### config.mk
export PLATFORM = asap7
export DESIGN_NAME = fifo_rd_ctrl
export DESIGN_NICKNAME = d
export VERILOG_FILES = /design/src/rtl/fifo_pkg.sv /design/src/rtl/fifo_rd_ctrl.sv
export SDC_FILE = /design/constraint.sdc
export NUM_CORES = 1
export LEC_CHECK = 0
export BUFFER_PORTS_ARGS = -buffer_cell BUFx3_ASAP7_75t_R
export CORE_MARGIN = 1
export CORE_UTILIZATION = 50
export CORNER = BC
export DETAILED_ROUTE_END_ITERATION = 10
export PLACE_DENSITY_LB_ADDON = 0.05
export SLEW_MARGIN = 30
export SYNTH_ARGS = -nofsm -noshare
export SYNTH_HDL_FRONTEND = slang
export SYNTH_SLANG_ARGS = --single-unit
export TNS_END_PERCENT = 20
### constraint.sdc
# times in ps, capacitances in fF
create_clock -name rd_clk -period 296 [get_ports rd_clk]
set_input_delay 29.6 -clock rd_clk [delete_from_list [all_inputs] [get_ports rd_clk]]
set_output_delay 29.6 -clock rd_clk [all_outputs]
set_load 0.5 [all_outputs]
### src/rtl/fifo_pkg.sv
// Shared definitions for the async FIFO read and write controllers.
//   bin2gray / gray2bin : pointer code conversion, width passed as an argument so one
//                         definition serves every pointer width up to PtrMaxW bits.
//   out_state_e         : read-side output stage state (IDLE = empty, HOLD = word held).
package fifo_pkg;

    localparam int unsigned PtrMaxW = 32;

    typedef enum logic {
        IDLE,
        HOLD
    } out_state_e;

    // All-ones mask covering the low 'width' bits.
    function automatic logic [PtrMaxW-1:0] width_mask(input int unsigned width);
        if (width >= PtrMaxW) begin
            return '1;
        end
        return (PtrMaxW'(1) << width) - PtrMaxW'(1);
    endfunction

    function automatic logic [PtrMaxW-1:0] bin2gray(input logic [PtrMaxW-1:0] bin,
                                                    input int unsigned        width);
        logic [PtrMaxW-1:0] b;
        b = bin & width_mask(width);
        return b ^ (b >> 1);
    endfunction

    // Each binary bit is the XOR of all Gray bits at or above it.
    function automatic logic [PtrMaxW-1:0] gray2bin(input logic [PtrMaxW-1:0] gray,
                                                    input int unsigned        width);
        logic [PtrMaxW-1:0] g;
        logic [PtrMaxW-1:0] b;
        g = gray & width_mask(width);
        b = g;
        for (int unsigned i = 1; i < width; i++) begin
            b = b ^ (g >> i);
        end
        return b;
    endfunction

endpackage

### src/rtl/fifo_rd_ctrl.sv
// Read-side controller of the async FIFO.
// Owns the read pointer, addresses the RAM's combinational read port and presents the
// fetched word on a registered AXI-Stream-style master interface. The read pointer is
// published Gray-coded straight from a flop for synchronisation into the write domain.
//
// Ports:
//   rd_clk           read-domain clock, all logic on its rising edge
//   rd_rst_n         synchronous active-low reset
//   wr_ptr_gray_sync write pointer (Gray), already synchronised into rd_clk
//   rd_ptr_gray      read pointer (Gray), registered
//   ram_rd_addr      RAM read address
//   ram_rd_data      RAM read data, combinational from ram_rd_addr
//   m_tdata          output data, registered
//   m_tvalid         output data valid
//   m_tready         downstream ready
//   ram_empty        no unread words left in the RAM (output register may hold one)
//   rd_count         unread RAM words, registered (only with FIFO_RD_COUNT_EN)
//
// Optional feature macro: FIFO_RD_COUNT_EN adds the rd_count output.
module fifo_rd_ctrl
    import fifo_pkg::*;
#(
    parameter int unsigned DWIDTH = 64,
    parameter int unsigned DEPTH  = 16,
    localparam int unsigned AW    = $clog2(DEPTH),
    localparam int unsigned PW    = AW + 1
) (
    input  logic              rd_clk,
    input  logic              rd_rst_n,
    input  logic [AW:0]       wr_ptr_gray_sync,
    output logic [AW:0]       rd_ptr_gray,
    output logic [AW-1:0]     ram_rd_addr,
    input  logic [DWIDTH-1:0] ram_rd_data,
    output logic [DWIDTH-1:0] m_tdata,
    output logic              m_tvalid,
    input  logic              m_tready,
    output logic              ram_empty
`ifdef FIFO_RD_COUNT_EN
    ,
    output logic [AW:0]       rd_count
`endif
);

    out_state_e        state_q, state_d;
    logic [AW:0]       rd_ptr_bin_q, rd_ptr_bin_d;
    logic [AW:0]       rd_ptr_gray_q, rd_ptr_gray_d;
    logic [DWIDTH-1:0] tdata_q, tdata_d;
    logic [AW:0]       wr_ptr_bin;
    logic [AW:0]       rd_ptr_bin_inc;
    logic              fetch;

    assign wr_ptr_bin     = PW'(gray2bin(PtrMaxW'(wr_ptr_gray_sync), PW));
    // Full-width compare: equal low bits with differing MSB means full, not empty.
    assign ram_empty      = (rd_ptr_bin_q == wr_ptr_bin);
    assign ram_rd_addr    = rd_ptr_bin_q[AW-1:0];
    assign rd_ptr_bin_inc = rd_ptr_bin_q + PW'(1);

    // A word is fetched whenever one is available and the output register is free or
    // being emptied this cycle, giving back-to-back throughput.
    assign fetch = !ram_empty && ((state_q == IDLE) || m_tready);

    always_comb begin
        state_d       = state_q;
        rd_ptr_bin_d  = rd_ptr_bin_q;
        rd_ptr_gray_d = rd_ptr_gray_q;
        tdata_d       = tdata_q;
        if (fetch) begin
            state_d       = HOLD;
            tdata_d       = ram_rd_data;
            rd_ptr_bin_d  = rd_ptr_bin_inc;
            rd_ptr_gray_d = PW'(bin2gray(PtrMaxW'(rd_ptr_bin_inc), PW));
        end else if ((state_q == HOLD) && m_tready) begin
            // Last word accepted with nothing behind it; data register keeps its value.
            state_d = IDLE;
        end
    end

    always_ff @(posedge rd_clk) begin
        if (!rd_rst_n) begin
            state_q       <= IDLE;
            rd_ptr_bin_q  <= '0;
            rd_ptr_gray_q <= '0;
            tdata_q       <= '0;
        end else begin
            state_q       <= state_d;
            rd_ptr_bin_q  <= rd_ptr_bin_d;
            rd_ptr_gray_q <= rd_ptr_gray_d;
            tdata_q       <= tdata_d;
        end
    end

    assign m_tvalid    = (state_q == HOLD);
    assign m_tdata     = tdata_q;
    assign rd_ptr_gray = rd_ptr_gray_q;

`ifdef FIFO_RD_COUNT_EN
    logic [AW:0] rd_count_q;

    // Modulo subtraction yields 0..DEPTH; sampled from current pointers, so one cycle stale.
    always_ff @(posedge rd_clk) begin
        if (!rd_rst_n) begin
            rd_count_q <= '0;
        end else begin
            rd_count_q <= wr_ptr_bin - rd_ptr_bin_q;
        end
    end

    assign rd_count = rd_count_q;
`endif

endmodule
==> out/qor.csv, run 1 <==
metric,value,unit
outcome,completed,
overflow,0,
drt_iter0_drc,142,
nNetsFinal,634,
antenna_cells,0,
ff2ff_path_depth,7,
ys_seq_area_frac,0.447,
worst_setup_path_start_kind,flop,
clk_latency,45,ps
layout_common_cells,"BUFx3, INVx1, BUFx2, DFFHQNx1, AO21x1",
track_usage,0.0990,
drive_above_1_share,0.562,
final_util,0.697,
yosysUniqueCellTypes,24,
syn_area,48.3,sq um
relSlewSlack,0.575,
tritoncts,done,
fp.dieW,11.8,um
tightestPinTransition,136,ps
whs,11.4,ps
htreeDepth,3,
die_h,11.8,um
power,0.912,mW
synth-seq-cells,74,
path_clk_slew,25,ps
finalCritPeriodShare,0.962,
pin_count,147,
whs_path_depth,3,
cts_buffer_depth,2,
cts_made_buffers,9,
path_class,reg -> out,
cts.sinks,74,
p_leak,40.7,nW
place_congestion,0.542,
synth_cells,368,
grt_pass1_wl,1790,um
yosys_warnings,1,
synth_top_cell_by_area,DFFHQNx1,
synthTopCellsByArea,"DFFHQNx1, OA211x2, AO21x1",
max-cap-violations,0,
rsz0062_at_grt,false,
hold_path.class,in -> reg,
worstPathArrival,255,ps
drt_first_pass_iters,4,
die-area,140,sq um
cp-end-kind,output pin,
io_buffers,146,
cts_root_buffer,BUFx2,
num_vias,4005,
place_inst,559,
vdd_drop_max,3910,uV
start_util,0.508,
rows,36,
area_delta_synth_final,37.1,%
period_needed,285,ps
layout_commonest_cell,BUFx3,
yosysTopAreaCellShare,0.447,
layout.cells.non_filler,638,
tns,0,ps
max_freq,3.51,GHz
routed_wl,1140,um
hold_violations,0,
syn_nets,440,
cp_max_fo,40,
grt_start_max_net_pins,75,
grt_pass1_vias,3914,
drc,0,
core,95.0,sq um
required,266,ps
drv_slew,0,
skew,2.81,ps
postCtsSetupRepairBufs,0,
setup_violations,0,
powerDensity,13800,nW/um^2
synth.avg_cell_area,0.131,sq um
routedWlPerCell,1.78,um
ant_nets,0,
place_hpwl,752,um
viasPerCell,6.28,
## worst paths after layout
| check | start | slack (ps) | end |
|---|---|---|---|
| setup / recovery | rd_ptr_bin_q[2] | 11 | ram_empty |
| hold / removal | m_tready | 11 | m_tvalid |
| setup reg to reg | rd_ptr_bin_q[2] | 52 | m_tdata[44] |
| hold reg to reg | rd_ptr_bin_q[4] | 49 | rd_ptr_bin_q[4] |
## sequential cells by signal, indices dropped and copies added, names as in the netlist
register / flops
m_tdata: 64
m_tvalid: 1
rd_ptr_bin_q: 5
rd_ptr_gray: 4
## cell usage after synthesis
| cell | n |
|---|---|
| INVx1 | 75 |
| DFFHQNx1 | 74 |
| AO21x1 | 73 |
| OA211x2 | 72 |
| BUFx2 | 22 |
| BUFx12f | 8 |
| OR3x1 | 7 |
| NAND2x1 | 5 |
| AND2x2 | 3 |
| AND3x1 | 3 |
| BUFx3 | 3 |
| NAND3x1 | 3 |
| XNOR2x1 | 3 |
| XNOR2x2 | 3 |
| NOR2x1 | 2 |
| OA21x2 | 2 |
| OR2x2 | 2 |
| XOR2x2 | 2 |
| AO22x2 | 1 |
| AO32x1 | 1 |
| AOI211x1 | 1 |
| INVx2 | 1 |
| NAND2x2 | 1 |
| OAI21x1 | 1 |
## final cells by class
| class | instances | area, sq um |
|---|---|---|
| Timing Repair Buffer | 216 | 18.1 |
| Sequential cell | 74 | 21.6 |
| Clock buffer | 15 | 1.63 |
| Multi-Input combinational cell | 185 | 19.4 |
| Inverter | 76 | 3.34 |
| Tap cell | 72 | 2.10 |
| Fill cell | 513 | 28.8 |
## timing repair
| item | in CTS | in global routing |
|---|---|---|
| hold endpoints to repair | 58 | 6 |
| pin swaps | 0 | 0 |
| hold buffers | 58 | 6 |
| setup endpoints to repair | 1 | 1 |
| gates resized for setup | 2 | 2 |
## kinds of logic (layout without fill, tap and decap cells)
group,Yosys count,in the layout,share of synthesized area
AO/OA/AOI/OAI,151,151,0.322
buffers and inverters,109,307,0.151
flip-flops,74,74,0.447
AND/OR/NAND/NOR,26,26,0.0528
XOR/XNOR,8,8,0.0275
## power by group
part / switching, mW / internal [mW] / leakage (nW)
clock: 0.130 / 0.122 / 1.24
sequential: 0.0118 / 0.412 / 11.8
combinational: 0.0898 / 0.147 / 27.7
## worst max-delay path, cell delays in order, from the launching register on
cell,delay (ps)
DFFHQNx1,48
XOR2x2,30
OR3x1,22
AO21x1,20
AO22x2,26
BUFx6f,24
INVx2,17
BUFx3,15
## per-stage QoR
| stage | setup WS, ps | area, sq um |
|---|---|---|
| after global routing | 2.57 | 66.2 |
| after global placement | 51.1 | 59.9 |
| after CTS | 4.95 | 65.7 |
| final | 11.3 | 66.2 |
| after detailed placement | 49.0 | 59.9 |
| after floorplan | 72.4 | 48.3 |
## routing by layer
metal,share of wire,wire (um),track usage,up-vias
M1,-,-,-,1620
M2,0.37,417,0.215,2026
M3,0.45,507,0.186,269
M4,0.11,123,0.0381,90
M5,0.076,86,0.0503,0
M6,0,0,0,0
M7,0,0,0,-
Note: power is estimated with default switching activity, not from simulation.
==> inputs of run 2 (changes only) <==
--- a/config.mk
+++ b/config.mk
@@ -5,6 +5,7 @@
 export SDC_FILE = /design/constraint.sdc
 export NUM_CORES = 1
 export LEC_CHECK = 0
+export ABC_CLOCK_PERIOD_IN_PS = 350
 export BUFFER_PORTS_ARGS = -buffer_cell BUFx3_ASAP7_75t_R
 export CORE_MARGIN = 1
 export CORE_UTILIZATION = 50
==> constraint.sdc (replaced) <==
# times in ps, capacitances in fF
create_clock -name rd_clk -period 350 [get_ports rd_clk]
set_input_delay 35 -clock rd_clk [delete_from_list [all_inputs] [get_ports rd_clk]]
set_output_delay 35 -clock rd_clk [all_outputs]
set_load 0.5 [all_outputs]
==> run 2 against run 1 <==
Sequential cell count is the same. Wire length shrank 7.5%. Clock power shrank 25%. Register-to-register slack gained 17 ps. Core utilization shrank 5.5 points. Clock skew grew 0.36 ps. Clock-buffer cell count is the same. Non-clock buffer count shrank 66. Largest power group unchanged. Highest routed layer unchanged.
==> out/qor.csv, run 2 (synthesis gave the netlist of run 1 again) <==
metric,value,unit,change
outcome,completed,,
ctsResizeCount,0,,-2
r2r_start,rd_ptr_bin_q[2],,
track_usage,0.0909,,-0.00810
p_leak,37.1,nW,-8.8%
place_congestion,0.540,,-0.44%
power,0.729,mW,-20%
die-area,140,sq um,unchanged
tightestPinTransition,163,ps,+27.3 ps
die_h,11.8,um,unchanged
vdd_drop_max,3360,uV,-14%
dpl_worst_slack,71.3,ps,+22.3 ps
period_needed,339,ps,
hold_path.class,in -> reg,,
rows,36,,unchanged
core,95.0,sq um,unchanged
drv_slew,0,,unchanged
wl_m2,383,um,-8.2%
slowest_stage,DFFHQNx1,,
grt_pass1_wl,1630,um,-9.1%
critical_path.startpoint,rd_ptr_bin_q[2],,
drt_iter0_drc,115,,-19%
hold_end,m_tdata[39],,
rsz0062_at_grt,false,,
path_clk_slew,27,ps,+2 ps
fp.dieW,11.8,um,unchanged
antenna_cells,0,,unchanged
path_class,reg -> out,,
drc,0,,unchanged
final_util,0.642,,-0.0551
num_vias,3769,,-5.9%
hold_violations,0,,unchanged
io_buffers,146,,unchanged
cpPeakStageDelay,48,ps,about the same
finalCritPeriodShare,0.968,,
htreeDepth,3,,unchanged
worst_setup_path_start_kind,flop,,
cts_root_buffer,BUFx2,,
cts_made_buffers,9,,unchanged
routedWlPerCell,1.83,um,+3.0%
layout_common_cells,"BUFx3, INVx1, DFFHQNx1",,
max_freq,2.95,GHz,
whs,4.92,ps,-6.43 ps
overflow,0,,unchanged
fillers,549,,+7.0%
r2r_setup_slack,69,ps,+17 ps
fin_ws,11.2,ps,-0.0814 ps
path_cells,XOR2x2 > OR3x1 > AO21x1 > AO22x2 > BUFx3 > INVx2 > BUFx3,,
tns,0,ps,unchanged
max-cap-violations,0,,unchanged
critPathMostFrequentCell,BUFx3,,
pin_count,147,,unchanged
grt_start_max_net_pins,75,,unchanged
grt_pass1_vias,3634,,-7.2%
required,315,ps,+49 ps
hp-start,ram_rd_data[39],,
routed_wl,1050,um,-7.5%
skew,3.17,ps,+0.361 ps
timing.rr.end,rd_ptr_bin_q[0],,
largest_reg_flops,64,,unchanged
setup_violations,0,,unchanged
whs_path_depth,2,,-1
drive_above_1_share,0.505,,-0.0568
ant_nets,0,,unchanged
viasPerCell,6.58,,+4.8%
routed-wl-m3,444,um,-12%
relSlewSlack,0.490,,-0.0853
tritoncts,done,,
hold_buffers,0,,-100%
area_delta_synth_final,26.2,%,
cp_max_fo,73,,+83%
powerDensity,12000,nW/um^2,-13%
wl_m4,139,um,+13%
ff2ff_path_depth,8,,+1
cts_buffer_depth,2,,unchanged
postCtsSetupRepairBufs,0,,unchanged
drt_first_pass_iters,3,,-1
cp-end-kind,output pin,,
clk_latency,45,ps,about the same
cts.sinks,74,,unchanged
worstPathArrival,304,ps,+49 ps
place_hpwl,728,um,-3.3%
start_util,0.508,,unchanged
nNetsFinal,568,,-10%
layout_commonest_cell,BUFx3,,
==> run 2: changes by cell type in the layout (fill, tap and decap cells not counted) <==
cell	delta
BUFx2	-62
BUFx6f	-3
BUFx4f	-2
BUFx12	+1
BUFx24	-1
BUFx3	+1
INVx3	+1
==> run 2: critical path, delay by kind of cell, from the launching register on <==
kind / cells / cell delay, ps
buffers and inverters: 3 / 88
DFF: 1 / 48
AOI/OAI and AO/OA: 2 / 43
xor gates and xnor gates: 1 / 30
and+or+nand+nor: 1 / 22
==> run 2: report_power, final <==
group          switching, mW  internal, mW  total, mW  leakage (nW)
Sequential           0.00981         0.349      0.359          11.8
Combinational         0.0704         0.112      0.182          24.4
Clock                  0.109        0.0793      0.188         0.973
==> run 2: stage by stage <==
step	area (sq um)	std cells
after floorplan	48.3	368
after global placement	59.6	557
after detailed placement	59.6	557
after CTS	61.0	573
after global routing	61.0	573
final	61.0	573
==> run 2: metal layers <==
layer | share of wire | GRT usage | up-vias
M1 | - | - | 1489
M2 | 0.36 | 0.196 | 1926
M3 | 0.42 | 0.161 | 266
M4 | 0.13 | 0.0483 | 88
M5 | 0.079 | 0.0464 | 0
M6 | 0 | 0 | 0
M7 | 0 | 0 | -
==> run 2: worst max-delay path by stage <==
stage                           end  slack [ps]  cells after the start
floorplan           rd_ptr_bin_q[2]         126                      8
finish                    ram_empty          11                      7
global route              ram_empty           1                      7
detailed placement        ram_empty          71                      7
CTS                       ram_empty          18                      7
global placement          ram_empty          73                      7
==> run 2: cell type report <==
cell class	instances	area, sq um	share of cell area
inverter	76	3.34	0.0548
multi-input combinational	185	19.4	0.319
tap	72	2.10	0.0344
sequential	74	21.6	0.354
clock inverter	1	0.0729	0.00120
clock buffer	15	1.34	0.0220
timing repair buffer	150	13.1	0.215
